This run uses the ASAP7 PDK with modified .lib files. The gates' delay, capacitance and power values were changed, so the results differ from those of the original ASAP7. The other PDK files (.lef, .gds, wire RC) are unchanged.

--- src/rtl/bht_access_ctrl.sv ---
// bht_access_ctrl: BHT port owner -- lookup/update arbitration, forwarded RMW counter updates, timed clear sweep.
// Optional BHT_ACCESS_STATS_EN builds upd_cnt/stall_cnt counters; otherwise those ports are tied to 0.
module bht_access_ctrl #(
  parameter int unsigned IDX_W    = 10,
  parameter logic [1:0]  INIT_VAL = 2'b01,
  parameter int unsigned QDEPTH   = 4
) (
  input  logic             clk,
  input  logic             rst,
  input  logic             flush_req,
  input  logic             lk_valid,
  input  logic [IDX_W-1:0] lk_idx,
  output logic             lk_rvalid,
  output logic             lk_taken,
  input  logic             upd_valid,
  input  logic [IDX_W-1:0] upd_idx,
  input  logic             upd_taken,
  output logic             upd_ready,
  output logic             busy,
  output logic [IDX_W-1:0] ram_raddr,
  input  logic [1:0]       ram_rdata,
  output logic             ram_we,
  output logic [IDX_W-1:0] ram_waddr,
  output logic [1:0]       ram_wdata,
  output logic [31:0]      upd_cnt,
  output logic [31:0]      stall_cnt
);
  localparam int unsigned PW = $clog2(QDEPTH);
  typedef enum logic {CLEAR, RUN} state_t;
  state_t           state_q;
  logic [IDX_W-1:0] sweep_q, rmw_idx_q;
  logic [IDX_W-1:0] q_idx [QDEPTH];
  logic             q_tkn [QDEPTH];
  logic [PW-1:0]    wp_q, rp_q;
  logic [PW:0]      cnt_q;
  logic             rmw_v_q, rmw_tkn_q, lk_rvalid_q, lk_clr_q, fwd_hit_q;
  logic [1:0]       fwd_val_q, op, new_val;
  logic             run, empty, full, push, pop;
  always_comb begin
    run       = state_q == RUN;
    empty     = cnt_q == '0;
    full      = cnt_q == (PW+1)'(QDEPTH);
    upd_ready = run && !full;
    busy      = !run;
    push      = upd_valid && upd_ready;
    pop       = run && !lk_valid && !empty;
    ram_raddr = !run ? '0 : lk_valid ? lk_idx : pop ? q_idx[rp_q] : '0;
    op        = fwd_hit_q ? fwd_val_q : ram_rdata;
    new_val   = rmw_tkn_q ? (op == 2'b11 ? op : op + 2'b01) : (op == 2'b00 ? op : op - 2'b01);
    // rst gates the write port so nothing is written while reset is held, even though reset state is CLEAR
    ram_we    = rst && (!run || rmw_v_q);
    ram_waddr = !ram_we ? '0 : run ? rmw_idx_q : sweep_q;
    ram_wdata = !ram_we ? '0 : run ? new_val : INIT_VAL;
    lk_rvalid = lk_rvalid_q;
    lk_taken  = lk_rvalid_q && (lk_clr_q ? INIT_VAL[1] : op[1]);
  end
  always_ff @(posedge clk)
    if (push) begin
      q_idx[wp_q] <= upd_idx;
      q_tkn[wp_q] <= upd_taken;
    end
  always_ff @(posedge clk or negedge rst)
    if (!rst) begin
      state_q     <= CLEAR;
      sweep_q     <= '0;
      wp_q        <= '0;
      rp_q        <= '0;
      cnt_q       <= '0;
      rmw_v_q     <= 1'b0;
      rmw_tkn_q   <= 1'b0;
      rmw_idx_q   <= '0;
      lk_rvalid_q <= 1'b0;
      lk_clr_q    <= 1'b0;
      fwd_hit_q   <= 1'b0;
      fwd_val_q   <= '0;
    end else begin
      lk_rvalid_q <= lk_valid;
      lk_clr_q    <= !run;
      // RAM returns pre-write data on a same-cycle collision, so capture the written value
      fwd_hit_q   <= run && ram_we && (lk_valid || pop) && ram_raddr == ram_waddr;
      fwd_val_q   <= ram_wdata;
      rmw_v_q     <= pop && !flush_req;
      rmw_tkn_q   <= q_tkn[rp_q];
      rmw_idx_q   <= ram_raddr;
      if (flush_req) begin
        state_q <= CLEAR;
        sweep_q <= '0;
        wp_q    <= '0;
        rp_q    <= '0;
        cnt_q   <= '0;
      end else if (!run) begin
        sweep_q <= sweep_q + 1'b1;
        if (&sweep_q) state_q <= RUN;
      end else begin
        wp_q  <= wp_q + PW'(push);
        rp_q  <= rp_q + PW'(pop);
        cnt_q <= cnt_q + (PW+1)'(push) - (PW+1)'(pop);
      end
    end
`ifdef BHT_ACCESS_STATS_EN
  logic [31:0] upd_cnt_q, stall_cnt_q;
  always_ff @(posedge clk or negedge rst)
    if (!rst) begin
      upd_cnt_q   <= '0;
      stall_cnt_q <= '0;
    end else if (flush_req) begin
      upd_cnt_q   <= '0;
      stall_cnt_q <= '0;
    end else begin
      upd_cnt_q   <= upd_cnt_q + 32'(run && rmw_v_q);
      stall_cnt_q <= stall_cnt_q + 32'(upd_valid && !upd_ready);
    end
  assign upd_cnt   = upd_cnt_q;
  assign stall_cnt = stall_cnt_q;
`else
  assign upd_cnt   = '0;
  assign stall_cnt = '0;
`endif
endmodule
--- config.mk ---
export PLATFORM = asap7
export DESIGN_NAME = bht_access_ctrl
export DESIGN_NICKNAME = d
export VERILOG_FILES = /design/src/rtl/bht_access_ctrl.sv
export SDC_FILE = /design/constraint.sdc
export NUM_CORES = 1
export LEC_CHECK = 0
export BC_NLDM_LIB_FILES = /design/modified/asap7sc7p5t_AO_RVT_FF_nldm_211120.lib /design/modified/asap7sc7p5t_INVBUF_RVT_FF_nldm_220122.lib /design/modified/asap7sc7p5t_OA_RVT_FF_nldm_211120.lib /design/modified/asap7sc7p5t_SIMPLE_RVT_FF_nldm_211120.lib /design/modified/asap7sc7p5t_SEQ_RVT_FF_nldm_220123.lib
export BUFFER_PORTS_ARGS = -buffer_cell BUFx2_ASAP7_75t_R
export CAP_MARGIN = 20
export CORE_UTILIZATION = 55
export CORNER = BC
export DETAILED_ROUTE_END_ITERATION = 6
export GPL_TIMING_DRIVEN = 0
export PLACE_DENSITY = 0.81
export SLEW_MARGIN = 20
export SYNTH_ARGS = -nofsm -noshare
export SYNTH_HDL_FRONTEND = slang
export SYNTH_SLANG_ARGS = --single-unit
--- constraint.sdc ---
# times in ps, capacitances in fF
create_clock -name clk -period 250 [get_ports clk]
set_clock_uncertainty 5 [all_clocks]
set_input_delay 12.5 -clock clk [delete_from_list [all_inputs] [get_ports clk]]
set_output_delay 12.5 -clock clk [all_outputs]
set_load 10 [all_outputs]
--- asap7_excerpts/config.mk ---
# Some lines of asap7/config.mk
# The design's config.mk overrides what is set with ?=.
export DONT_USE_CELLS          = *x1p*_ASAP7* *xp*_ASAP7*
export DONT_USE_CELLS          += SDF* ICG*
export MIN_ROUTING_LAYER       ?= M2
export MIN_CLK_ROUTING_LAYER   ?= M4
export MAX_ROUTING_LAYER       ?= M7
--- asap7_excerpts/tech.lef ---
# Some lines of asap7/lef/asap7_tech_1x_201209.lef
LAYER M1
  TYPE ROUTING ;
  DIRECTION VERTICAL ;
  PITCH 0.036 ;
  WIDTH 0.018 ;
END M1
LAYER M2
  TYPE ROUTING ;
  DIRECTION HORIZONTAL ;
  WIDTH 0.018 ;
  PITCH 0.045 0.036 ;
END M2
LAYER M3
  TYPE ROUTING ;
  DIRECTION VERTICAL ;
  PITCH 0.036 ;
  WIDTH 0.018 ;
END M3
LAYER M4
  TYPE ROUTING ;
  DIRECTION HORIZONTAL ;
  PITCH 0.048 ;
  WIDTH 0.024 ;
END M4
LAYER M5
  TYPE ROUTING ;
  DIRECTION VERTICAL ;
  PITCH 0.048 ;
  WIDTH 0.024 ;
END M5
LAYER M6
  TYPE ROUTING ;
  DIRECTION HORIZONTAL ;
  PITCH 0.064 ;
  WIDTH 0.032 ;
END M6
LAYER M7
  TYPE ROUTING ;
  DIRECTION VERTICAL ;
  PITCH 0.064 ;
  WIDTH 0.032 ;
  TYPE ROUTING ;
  DIRECTION VERTICAL ;
END M7
# Some lines of asap7/lef/asap7sc7p5t_28_R_1x_220121a.lef
SITE asap7sc7p5t
  CLASS CORE ;
  SIZE 0.054 BY 0.270 ;
END asap7sc7p5t
--- asap7_excerpts/setRC.tcl ---
# Some lines of asap7/setRC.tcl
# Resistance in kohm and capacitance in fF, per um of wire. Final timing uses extracted values instead.
set_layer_rc -layer M2 -resistance 4.62311E-02 -capacitance 1.84542E-01
set_layer_rc -layer M3 -resistance 3.63251E-02 -capacitance 1.53955E-01
set_layer_rc -layer M4 -resistance 2.03083E-02 -capacitance 1.89434E-01
set_layer_rc -layer M5 -resistance 1.93005E-02 -capacitance 1.71593E-01
set_layer_rc -layer M6 -resistance 1.18619E-02 -capacitance 1.76146E-01
set_layer_rc -layer M7 -resistance 1.25311E-02 -capacitance 1.47030E-01
set_wire_rc -signal -resistance 3.23151E-02 -capacitance 1.73323E-01
set_wire_rc -clock -resistance 5.13971E-02 -capacitance 1.44549E-01
--- asap7_excerpts/modified/cells.lib ---
/* modified .lib: these are not the original PDK's values */
/* An excerpt, not the whole library; the values are the modified ones that the flow read. Cells:
   for some kinds of gate, the type with the most instances after synthesis. It also covers part of
   the worst setup path after synthesis. Delay tables are given for some arcs of that path, cut to
   the rows and columns near its slews and loads. Where several tables fit an arc's edges, the
   slowest sets its delay; tables that set no delay on this path are left out. The other tables are
   samples, cut to their first index points. All files have the units and conditions of the first.
   Other cells, attributes and tables are omitted. */
/* /design/modified/asap7sc7p5t_AO_RVT_FF_nldm_211120.lib (modified) */
library (asap7sc7p5t_AO_RVT_FF_nldm_211120) {
  delay_model : table_lookup;
  capacitive_load_unit (1,ff);
  leakage_power_unit : "1pW";
  time_unit : "1ps";
  voltage_unit : "1V";
  nom_voltage : 0.77;
  lu_table_template (delay_template_7x7_x1) {
    variable_1 : input_net_transition;
    variable_2 : total_output_net_capacitance;
  }
  power_lut_template (power_template_7x7_x1) {
    variable_1 : input_transition_time;
    variable_2 : total_output_net_capacitance;
  }
  cell (AO21x1_ASAP7_75t_R) {
    area : 0.08748;
    leakage_power () {
      value : 88.5763;
    }
    pin (Y) {
      direction : output;
      function : "(A1 * A2) + (B)";
      timing () {
        related_pin : "A1";
        timing_sense : positive_unate;
        timing_type : combinational;
        cell_rise (delay_template_7x7_x1) {
          index_1 ("5, 10");
          index_2 ("0.72, 1.44, 2.88");
          values ( \
            "8.24469, 9.76565, 12.4899", \
            "8.83174, 10.3552, 13.0759" \
          );
        }
      }
      internal_power () {
        related_pin : "B";
        when : "(!A1 * !A2)";
        rise_power (power_template_7x7_x1) {
          index_1 ("5, 10, 20");
          index_2 ("0.72, 1.44, 2.88");
          values ( \
            "0.133282, 0.139553, 0.14499", \
            "0.126883, 0.132042, 0.13767", \
            "0.123136, 0.127813, 0.133756" \
          );
        }
      }
    }
    pin (A1) {
      direction : input;
      capacitance : 0.539407;
    }
    pin (A2) {
      direction : input;
      capacitance : 0.551731;
    }
    pin (B) {
      direction : input;
      capacitance : 0.551983;
    }
  }
}
/* /design/modified/asap7sc7p5t_INVBUF_RVT_FF_nldm_220122.lib (modified) */
library (asap7sc7p5t_INVBUF_RVT_FF_nldm_211120) {
  lu_table_template (delay_template_7x7_x1) {
    variable_1 : input_net_transition;
    variable_2 : total_output_net_capacitance;
  }
  power_lut_template (power_template_7x7_x1) {
    variable_1 : input_transition_time;
    variable_2 : total_output_net_capacitance;
  }
  cell (BUFx2_ASAP7_75t_R) {
    area : 0.0729;
    leakage_power () {
      value : 70.4527;
    }
    pin (Y) {
      direction : output;
      function : "A";
      timing () {
        related_pin : "A";
        timing_sense : positive_unate;
        timing_type : combinational;
        cell_rise (delay_template_7x7_x1) {
          index_1 ("5, 10");
          index_2 ("5.76, 11.52");
          values ( \
            "14.0502, 19.715", \
            "15.1734, 20.8372" \
          );
        }
      }
      internal_power () {
        related_pin : "A";
        rise_power (power_template_7x7_x1) {
          index_1 ("5, 10");
          index_2 ("1.44, 2.88");
          values ( \
            "0.205029, 0.214386", \
            "0.198892, 0.20704" \
          );
        }
      }
    }
    pin (A) {
      direction : input;
      capacitance : 0.490486;
    }
  }
  cell (INVx1_ASAP7_75t_R) {
    area : 0.04374;
    leakage_power () {
      value : 31.9639;
    }
    pin (Y) {
      direction : output;
      function : "!A";
      timing () {
        related_pin : "A";
        timing_sense : negative_unate;
        timing_type : combinational;
        cell_rise (delay_template_7x7_x1) {
          index_1 ("40, 80");
          index_2 ("2.88, 5.76, 11.52");
          values ( \
            "13.5076, 19.2834, 28.9048", \
            "18.1824, 25.9581, 37.6069" \
          );
        }
      }
    }
    pin (A) {
      direction : input;
      capacitance : 0.526461;
    }
  }
}
/* /design/modified/asap7sc7p5t_OA_RVT_FF_nldm_211120.lib (modified) */
library (asap7sc7p5t_OA_RVT_FF_nldm_211120) {
  lu_table_template (delay_template_7x7_x1) {
    variable_1 : input_net_transition;
    variable_2 : total_output_net_capacitance;
  }
  cell (OA211x2_ASAP7_75t_R) {
    area : 0.11664;
    leakage_power () {
      value : 183.483;
    }
    pin (Y) {
      direction : output;
      function : "(A1 * B * C) + (A2 * B * C)";
    }
    pin (A1) {
      direction : input;
      capacitance : 0.411286;
    }
    pin (A2) {
      direction : input;
      capacitance : 0.433518;
    }
    pin (B) {
      direction : input;
      capacitance : 0.332133;
    }
    pin (C) {
      direction : input;
      capacitance : 0.339918;
    }
  }
  cell (OA21x2_ASAP7_75t_R) {
    area : 0.10206;
    pin (Y) {
      direction : output;
      function : "(A1 * B) + (A2 * B)";
      timing () {
        related_pin : "B";
        timing_sense : positive_unate;
        timing_type : combinational;
        when : "(A1 * !A2)";
        cell_rise (delay_template_7x7_x1) {
          index_1 ("10, 20");
          index_2 ("1.44, 2.88");
          values ( \
            "10.7974, 12.4034", \
            "11.9269, 13.5307" \
          );
        }
      }
    }
    pin (A1) {
      direction : input;
      capacitance : 0.469951;
    }
    pin (A2) {
      direction : input;
      capacitance : 0.492852;
    }
    pin (B) {
      direction : input;
      capacitance : 0.483604;
    }
  }
}
/* /design/modified/asap7sc7p5t_SIMPLE_RVT_FF_nldm_211120.lib (modified) */
library (asap7sc7p5t_SIMPLE_RVT_FF_nldm_250407) {
  lu_table_template (delay_template_7x7) {
    variable_1 : input_net_transition;
    variable_2 : total_output_net_capacitance;
  }
  cell (AND2x2_ASAP7_75t_R) {
    area : 0.08748;
    cell_leakage_power : 133.429;
    leakage_power () {
      value : 133.429;
    }
    pin (Y) {
      direction : output;
      function : "(A * B)";
      timing () {
        related_pin : "B";
        timing_sense : positive_unate;
        timing_type : combinational;
        cell_rise (delay_template_7x7) {
          index_1 ("20, 40, 80");
          index_2 ("1.44, 2.88, 5.76");
          values ( \
            "17.5536, 19.9028, 23.9937", \
            "20.868, 23.2647, 27.4032", \
            "25.1798, 27.6204, 31.79" \
          );
        }
      }
    }
    pin (A) {
      direction : input;
      capacitance : 0.463732;
    }
    pin (B) {
      direction : input;
      capacitance : 0.473149;
    }
  }
  cell (FAx1_ASAP7_75t_R) {
    area : 0.20412;
    pin (CON) {
      direction : output;
      function : "(!A * !B) + (!A * !CI) + (!B * !CI)";
      timing () {
        related_pin : "CI";
        timing_sense : negative_unate;
        timing_type : combinational;
        when : "(!A * B)";
        cell_rise (delay_template_7x7) {
          index_1 ("5, 10");
          index_2 ("0.72, 1.44");
          values ( \
            "10.2408, 13.1913", \
            "11.3242, 14.2937" \
          );
        }
      }
    }
    pin (SN) {
      direction : output;
      function : "(A * B * !CI) + (A * !B * CI) + (!A * B * CI) + (!A * !B * !CI)";
    }
    pin (A) {
      direction : input;
      capacitance : 1.96155;
    }
    pin (B) {
      direction : input;
      capacitance : 2.1523;
    }
    pin (CI) {
      direction : input;
      capacitance : 1.58524;
    }
  }
  cell (MAJx2_ASAP7_75t_R) {
    area : 0.13122;
    cell_leakage_power : 197.251;
    leakage_power () {
      value : 197.251;
    }
    pin (Y) {
      direction : output;
      function : "(A * B) + (A * C) + (B * C)";
    }
    pin (A) {
      direction : input;
      capacitance : 0.633685;
    }
    pin (B) {
      direction : input;
      capacitance : 1.20067;
    }
    pin (C) {
      direction : input;
      capacitance : 1.03398;
    }
  }
  cell (NAND2x1_ASAP7_75t_R) {
    area : 0.08748;
    cell_leakage_power : 121.948;
    leakage_power () {
      value : 121.948;
    }
    pin (Y) {
      direction : output;
      function : "(!A) + (!B)";
      timing () {
        related_pin : "A";
        timing_sense : negative_unate;
        timing_type : combinational;
        cell_rise (delay_template_7x7) {
          index_1 ("5, 10, 20");
          index_2 ("0.72, 1.44, 2.88");
          values ( \
            "6.82435, 8.58634, 12.0114", \
            "8.2667, 10.0392, 13.4876", \
            "10.819, 12.928, 16.5123" \
          );
        }
      }
    }
    pin (A) {
      direction : input;
      capacitance : 0.733706;
    }
    pin (B) {
      direction : input;
      capacitance : 0.734774;
    }
  }
  cell (NOR2x1_ASAP7_75t_R) {
    area : 0.08748;
    cell_leakage_power : 39.9094;
    leakage_power () {
      value : 39.9094;
    }
    pin (Y) {
      direction : output;
      function : "(!A * !B)";
      timing () {
        related_pin : "A";
        timing_sense : negative_unate;
        timing_type : combinational;
        cell_rise (delay_template_7x7) {
          index_1 ("5, 10");
          index_2 ("0.72, 1.44, 2.88");
          values ( \
            "6.58985, 8.42458, 12.0131", \
            "7.77353, 9.66682, 13.2732" \
          );
        }
      }
    }
    pin (A) {
      direction : input;
      capacitance : 0.71903;
    }
    pin (B) {
      direction : input;
      capacitance : 0.728765;
    }
  }
  cell (OR3x1_ASAP7_75t_R) {
    area : 0.08748;
    cell_leakage_power : 88.0961;
    leakage_power () {
      value : 88.0961;
    }
    pin (Y) {
      direction : output;
      function : "(A) + (B) + (C)";
      timing () {
        related_pin : "C";
        timing_sense : positive_unate;
        timing_type : combinational;
        cell_rise (delay_template_7x7) {
          index_1 ("5, 10");
          index_2 ("0.72, 1.44");
          values ( \
            "8.8277, 10.5439", \
            "10.0532, 11.7601" \
          );
        }
      }
    }
    pin (A) {
      direction : input;
      capacitance : 0.640621;
    }
    pin (B) {
      direction : input;
      capacitance : 0.600923;
    }
    pin (C) {
      direction : input;
      capacitance : 0.633343;
    }
  }
  cell (TIEHIx1_ASAP7_75t_R) {
    area : 0.04374;
    cell_leakage_power : 0.78701;
    leakage_power () {
      value : 0.78701;
    }
    pin (H) {
      direction : output;
      function : "1";
    }
  }
  cell (XNOR2x2_ASAP7_75t_R) {
    area : 0.16038;
    cell_leakage_power : 202.218;
    leakage_power () {
      value : 202.218;
    }
    pin (Y) {
      direction : output;
      function : "(A * B) + (!A * !B)";
      timing () {
        related_pin : "B";
        timing_sense : negative_unate;
        timing_type : combinational;
        when : "!A";
        cell_fall (delay_template_7x7) {
          index_1 ("10, 20, 40");
          index_2 ("1.44, 2.88, 5.76");
          values ( \
            "27.0481, 29.7672, 34.2301", \
            "29.0539, 31.7744, 36.2474", \
            "31.829, 34.5244, 38.959" \
          );
        }
      }
    }
    pin (A) {
      direction : input;
      capacitance : 0.833325;
    }
    pin (B) {
      direction : input;
      capacitance : 0.781042;
    }
  }
}
/* /design/modified/asap7sc7p5t_SEQ_RVT_FF_nldm_220123.lib (modified) */
library (asap7sc7p5t_SEQ_RVT_FF_nldm_220123) {
  lu_table_template (delay_template_7x7) {
    variable_1 : input_net_transition;
    variable_2 : total_output_net_capacitance;
  }
  power_lut_template (passive_power_template_7x1) {
    variable_1 : input_transition_time;
  }
  cell (DFFASRHQNx1_ASAP7_75t_R) {
    area : 0.37908;
    pin (QN) {
      direction : output;
      function : "IQN";
      timing () {
        related_pin : "CLK";
        timing_sense : non_unate;
        timing_type : rising_edge;
        cell_fall (delay_template_7x7) {
          index_1 ("5, 10, 20");
          index_2 ("5.76, 11.52, 23.04");
          values ( \
            "33.27, 42.4362, 58.7985", \
            "34.1757, 43.3415, 59.6897", \
            "35.8307, 44.9949, 61.3399" \
          );
        }
      }
    }
    pin (CLK) {
      direction : input;
      capacitance : 0.362269;
    }
    pin (D) {
      direction : input;
      capacitance : 0.448869;
    }
    pin (RESETN) {
      direction : input;
      capacitance : 0.578094;
    }
    pin (SETN) {
      direction : input;
      capacitance : 0.838411;
    }
    ff (IQN,IQNN) {
      clear : "!SETN";
      clocked_on : "CLK";
      next_state : "!D";
      preset : "!RESETN";
    }
  }
  cell (DFFHQNx1_ASAP7_75t_R) {
    area : 0.2916;
    leakage_power () {
      value : 155.219;
    }
    pin (QN) {
      direction : output;
      function : "IQN";
    }
    pin (CLK) {
      direction : input;
      capacitance : 0.375847;
      internal_power () {
        when : "(!D * !QN)";
        fall_power (passive_power_template_7x1) {
          index_1 ("5, 10");
          values ( \
            "0.985416, 0.977462" \
          );
        }
      }
    }
    pin (D) {
      direction : input;
      capacitance : 0.447372;
    }
    ff (IQN,IQNN) {
      clocked_on : "CLK";
      next_state : "!D";
    }
  }
}
The following results are with the modified .lib, not the original.
# Use of the excerpt's cells after synthesis
[synth_cell_usage]
columns = ["cell", "n", "total_area_um2"]
rows = [
  ["BUFx2", 85, 6.196],
  ["AO21x1", 62, 5.424],
  ["NOR2x1", 56, 4.899],
  ["INVx1", 45, 1.968],
  ["DFFHQNx1", 44, 12.830],
  ["DFFASRHQNx1", 35, 13.268],
  ["NAND2x1", 33, 2.887],
  ["OA211x2", 19, 2.216],
  ["AND2x2", 14, 1.225],
  ["OA21x2", 13, 1.327],
  ["OR3x1", 12, 1.050],
  ["XNOR2x2", 7, 1.123],
  ["MAJx2", 2, 0.262],
  ["FAx1", 1, 0.204],
  ["TIEHIx1", 1, 0.044],
  ["other types (23)", 76, 8.792],
  ["total", 505, 63.715],
]

# Slew, load and delay along the worst setup path after synthesis
# Ideal clock, no wire load.
[synth_path_start]
path_kind = "register to register"
launch_clk_at_ps = 0.0
[synth_arcs]
columns = ["cell", "pins", "edges", "in_slew_ps", "load_fF", "cell_delay_ps"]
rows = [
  ["DFFASRHQNx1", "CLK to QN", "rise to fall", 0.0, 13.47, 44.3],
  ["INVx1", "A to Y", "fall to rise", 44.7, 3.26, 14.9],
  ["OA21x2", "B to Y", "rise to rise", 18.7, 0.49, 10.7],
  ["BUFx2", "A to Y", "rise to rise", 3.9, 10.47, 18.4],
  ["AND2x2", "B to Y", "rise to rise", 24.7, 5.36, 24.2],
  ["XNOR2x2", "B to Y", "rise to fall", 18.8, 1.39, 28.7],
  ["OR2x2", "B to Y", "fall to fall", 8.9, 1.59, 14.3],
  ["FAx1", "CI to CON", "fall to rise", 6.8, 0.78, 10.9],
  ["XNOR2x2", "B to Y", "rise to rise", 19.8, 1.44, 25.5],
  ["OR3x1", "C to Y", "rise to rise", 9.5, 0.50, 9.4],
  ["AND3x1", "B to Y", "rise to rise", 4.7, 0.45, 14.8],
]
[synth_path_end]
arrival_time_ps = 216.2
required_ps = 236.3
setup_slack_ps = 20.2

The following results are with the modified .lib, not the original.
==> metrics.txt <==
# TYPE chip_impl_metric gauge
chip_impl_metric{name="last_weighted_congestion_value_of_the_routability_driven_placer",unit=""} 0.550
chip_impl_metric{name="worst_skew_pair.late_latency",unit="ps"} 33
chip_impl_metric{name="finish.cell_count_without_fillers",unit=""} 795
chip_impl_metric{name="report.power.total",unit="uW"} 1150
chip_impl_info{name="hp-start",value="lk_valid"} 1
chip_impl_metric{name="die_w",unit="microns"} 12.8
chip_impl_metric{name="worst_r2r_path_depth",unit=""} 10
chip_impl_info{name="cts_tree",value="done"} 1
chip_impl_metric{name="post_synth.cell_area_avg",unit="sq um"} 0.126
chip_impl_metric{name="max_cap_violations",unit=""} 0
chip_impl_metric{name="grt_first_pass_wirelength",unit="microns"} 2130
chip_impl_metric{name="synth_async_sr_flop_share",unit="%"} 44.3
chip_impl_metric{name="clkSinkCount",unit=""} 79
chip_impl_info{name="crit-reg2reg-launch",value="run"} 1
chip_impl_metric{name="power.density",unit="nW/um^2"} 14300
chip_impl_metric{name="max-clock-path-buffers",unit=""} 2
chip_impl_metric{name="detailed_place_hpwl",unit="microns"} 1000
chip_impl_metric{name="drt_pass1_iterations",unit=""} 4
chip_impl_info{name="commonest_register_cell_after_synthesis",value="DFFHQNx1_ASAP7_75t_R"} 1
chip_impl_metric{name="setup-tns-final",unit="ps"} 0
chip_impl_metric{name="layout-drive-gt1-share",unit="%"} 39.6
chip_impl_metric{name="synth.lib_cells_used.distinct",unit=""} 38
chip_impl_metric{name="route.vias.total",unit=""} 4858
chip_impl_metric{name="drc_errors",unit=""} 0
chip_impl_metric{name="final_period_minus_worst_setup_slack",unit="ps"} 211
chip_impl_metric{name="placement.io_buffers",unit=""} 54
chip_impl_metric{name="vdd_ir_drop_max",unit="V"} 0.00664
chip_impl_info{name="run_status",value="complete, no violations"} 1
chip_impl_metric{name="synth.yosys.seq_area_share",unit="%"} 41.0
chip_impl_metric{name="power_leakage",unit="uW"} 0.0516
chip_impl_metric{name="number_of_global_route_vias_before_repair",unit=""} 4651
chip_impl_metric{name="wire_per_inst",unit="microns"} 1.69
chip_impl_metric{name="cts-buffers-inserted",unit=""} 9
chip_impl_info{name="timing_worst_setup_path_type",value="reg2reg"} 1
chip_impl_metric{name="io_pins",unit=""} 119
chip_impl_metric{name="number_of_placed_instances_with_taps_included",unit=""} 734
chip_impl_metric{name="cp_data_arrival_time",unit="ps"} 230
chip_impl_metric{name="final_net_count",unit=""} 741
chip_impl_info{name="worst_setup_path_end_kind",value="flip-flop"} 1
chip_impl_info{name="crit_start",value="run"} 1
chip_impl_metric{name="global_route.overflow_total",unit=""} 0
chip_impl_metric{name="h-tree-depth",unit=""} 3
chip_impl_metric{name="postSynthCellCount",unit=""} 505
chip_impl_metric{name="max-slew-margin-rel",unit="%"} 79.6
chip_impl_metric{name="post_dr_vias_cell",unit=""} 6.11
chip_impl_metric{name="route.antenna.remaining_nets",unit=""} 0
chip_impl_metric{name="critical_path.max_fanout",unit=""} 8
chip_impl_metric{name="final-max-slew-violation-count",unit=""} 0
chip_impl_metric{name="cts.clk_slew.worst_paths",unit="ps"} 13
chip_impl_metric{name="hold-path-cell-count",unit=""} 4
chip_impl_info{name="rsz0062_at_grt",value="no"} 1
chip_impl_metric{name="die_h",unit="microns"} 12.8
chip_impl_metric{name="areaGrowthSynthToFinish",unit="%"} 25.7
chip_impl_info{name="worst_hold_path_type",value="in2reg"} 1
chip_impl_metric{name="post_synthesis_cell_area",unit="sq um"} 63.7
chip_impl_metric{name="tightestPinTransition",unit="ps"} 65.1
chip_impl_info{name="cts_root_buf",value="BUFx4_ASAP7_75t_R"} 1
chip_impl_metric{name="initial_core_util",unit="%"} 56.6
chip_impl_metric{name="gr-usage-all-layers",unit="%"} 10.1
chip_impl_metric{name="floorplan.core_area",unit="sq um"} 113
chip_impl_metric{name="fp-row-count",unit=""} 39
chip_impl_metric{name="yosys_warnings",unit=""} 1
chip_impl_metric{name="drt_wl_total",unit="microns"} 1350
chip_impl_metric{name="drt_iter0_markers",unit=""} 104
chip_impl_metric{name="post_cts.resized_instances",unit=""} 0
chip_impl_metric{name="worstPathRequired",unit="ps"} 269
chip_impl_metric{name="ys_seq_elements",unit=""} 79
chip_impl_metric{name="antenna-diode-count",unit=""} 0
chip_impl_metric{name="cts_post_setup_buffers_inserted",unit=""} 0
chip_impl_metric{name="fin_crit_sh",unit="%"} 84.5
chip_impl_info{name="worst_setup_path_start_kind",value="flip-flop"} 1
chip_impl_metric{name="die_area",unit="sq um"} 163
chip_impl_metric{name="maxClockFrequency",unit="GHz"} 4.74
chip_impl_metric{name="timing.final.hold_violations",unit=""} 0
chip_impl_metric{name="largest_net_degree_at_the_start_of_global_routing",unit=""} 33
chip_impl_metric{name="final-setup-viol-count",unit=""} 0
==> placed cells by master (no fill, tap or decap), types with 4 or more instances in the layout <==
cell,Yosys,layout
BUFx2_ASAP7_75t_R,85,184
TIELOx1_ASAP7_75t_R,1,64
AO21x1_ASAP7_75t_R,62,62
NOR2x1_ASAP7_75t_R,56,56
INVx1_ASAP7_75t_R,45,45
DFFHQNx1_ASAP7_75t_R,44,44
DFFASRHQNx1_ASAP7_75t_R,35,35
TIEHIx1_ASAP7_75t_R,1,35
NAND2x1_ASAP7_75t_R,33,33
OA211x2_ASAP7_75t_R,19,19
AND2x2_ASAP7_75t_R,14,14
AND3x1_ASAP7_75t_R,14,14
OA21x2_ASAP7_75t_R,13,13
OR3x1_ASAP7_75t_R,12,12
BUFx4_ASAP7_75t_R,0,9
BUFx3_ASAP7_75t_R,8,8
AOI21x1_ASAP7_75t_R,8,8
XNOR2x2_ASAP7_75t_R,7,7
AO32x1_ASAP7_75t_R,6,6
OAI21x1_ASAP7_75t_R,6,6
OA22x2_ASAP7_75t_R,6,6
OR2x2_ASAP7_75t_R,4,4
==> what timing repair did <==
action / 4_1_cts / 5_1_grt
hold buffers: 44 / 1
hold endpoints to repair: 99 / 1
endpoints found under the setup margin: 0 / 0
==> Yosys cell counts, drive strengths merged, types with 2 or more instances <==
library cell,instances,area [sq um]
AO21,62,5.42
DFFASRHQN,35,13.3
NAND2,33,2.89
OR3,12,1.05
AND2,14,1.22
DFFHQN,44,12.8
MAJ,2,0.262
OA22,6,0.875
BUF,96,7.33
XNOR2,10,1.65
OA211,19,2.22
OR2,4,0.350
XOR2,2,0.321
OA21,13,1.33
OR5,2,0.233
AND4,2,0.219
NOR2,58,5.19
AO32,6,0.700
AND3,15,1.33
OAI21,6,0.700
AOI22,2,0.292
AOI21,8,0.933
INV,46,2.03
==> state kept, by name (all words and copies together) (netlist names), 2 cells and up <==
register and count:
q_idx 40, rmw_idx_q 10, sweep_q 10, q_tkn 4, cnt_q 3, fwd_val_q 2, rp_q 2, wp_q 2
==> layer usage <==
layer | wire length, microns | global-route usage [%] | part of all wire (%)
M6 | 0 | 0 | 0
M2 | 428 | 21.4 | 32
M7 | 0 | 0 | 0
M5 | 56 | 2.83 | 4.2
M3 | 704 | 22.5 | 52
M4 | 157 | 2.11 | 12
==> worst paths after layout <==
kind                         endpoint  slack, ps
min in group asynchronous  sweep_q[4]          2
max reg2reg                  cnt_q[2]         39
min reg2reg                  lk_clr_q         17
max                          cnt_q[2]         39
max in group asynchronous    cnt_q[2]        207
min                         lk_rvalid          1
==> power breakdown <==
group          switching, uW  total [uW]  leakage, uW  internal (uW)
clock                    154         365      0.00181            211
combinational            129         209       0.0401           79.6
sequential              11.7         572      0.00967            561
total                    295        1150       0.0516            851
==> through the flow <==
stage	setup slack, ps	hold slack, ps	cell area [sq um]	util [%]
finish	38.9	1.23	80.1	71.1
global route	36.0	0.333	80.1	71.1
CTS	41.4	0.206	80.0	71.1
detailed placement	43.1	10.0	74.2	65.9
global placement	45.1	10.2	74.2	65.9
floorplan	20.2	-2.47	68.0	-
==> kinds of logic after synthesis <==
logic type | synth area share, %
simple gates | 20.4
buf+inv | 14.7
compound gates | 20.0
flops | 41.0
xor+xnor | 3.09
fa+ha+maj | 0.732
other cells | 0.137
==> critical path, cell delays in order (launching register included) <==
cell and delay [ps]:
DFFASRHQNx1_ASAP7_75t_R 33, INVx1_ASAP7_75t_R 14, OA21x2_ASAP7_75t_R 11, BUFx2_ASAP7_75t_R 9, AND2x2_ASAP7_75t_R 21, XNOR2x2_ASAP7_75t_R 30
OR2x2_ASAP7_75t_R 14, FAx1_ASAP7_75t_R 11, XNOR2x2_ASAP7_75t_R 30, OAI21x1_ASAP7_75t_R 6, AND3x1_ASAP7_75t_R 16
==> cell type report <==
type	instances	area, sq um
Tap cell	78	2.27
Multi-Input combinational cell	282	28.2
Inverter	46	2.03
Sequential cell	79	26.1
Fill cell	593	32.5
Clock inverter	4	0.627
Clock buffer	12	2.03
Buffer	96	7.33
Tie cell	99	4.33
Timing Repair Buffer	99	7.22
Note: power is estimated with default switching activity, not from simulation.
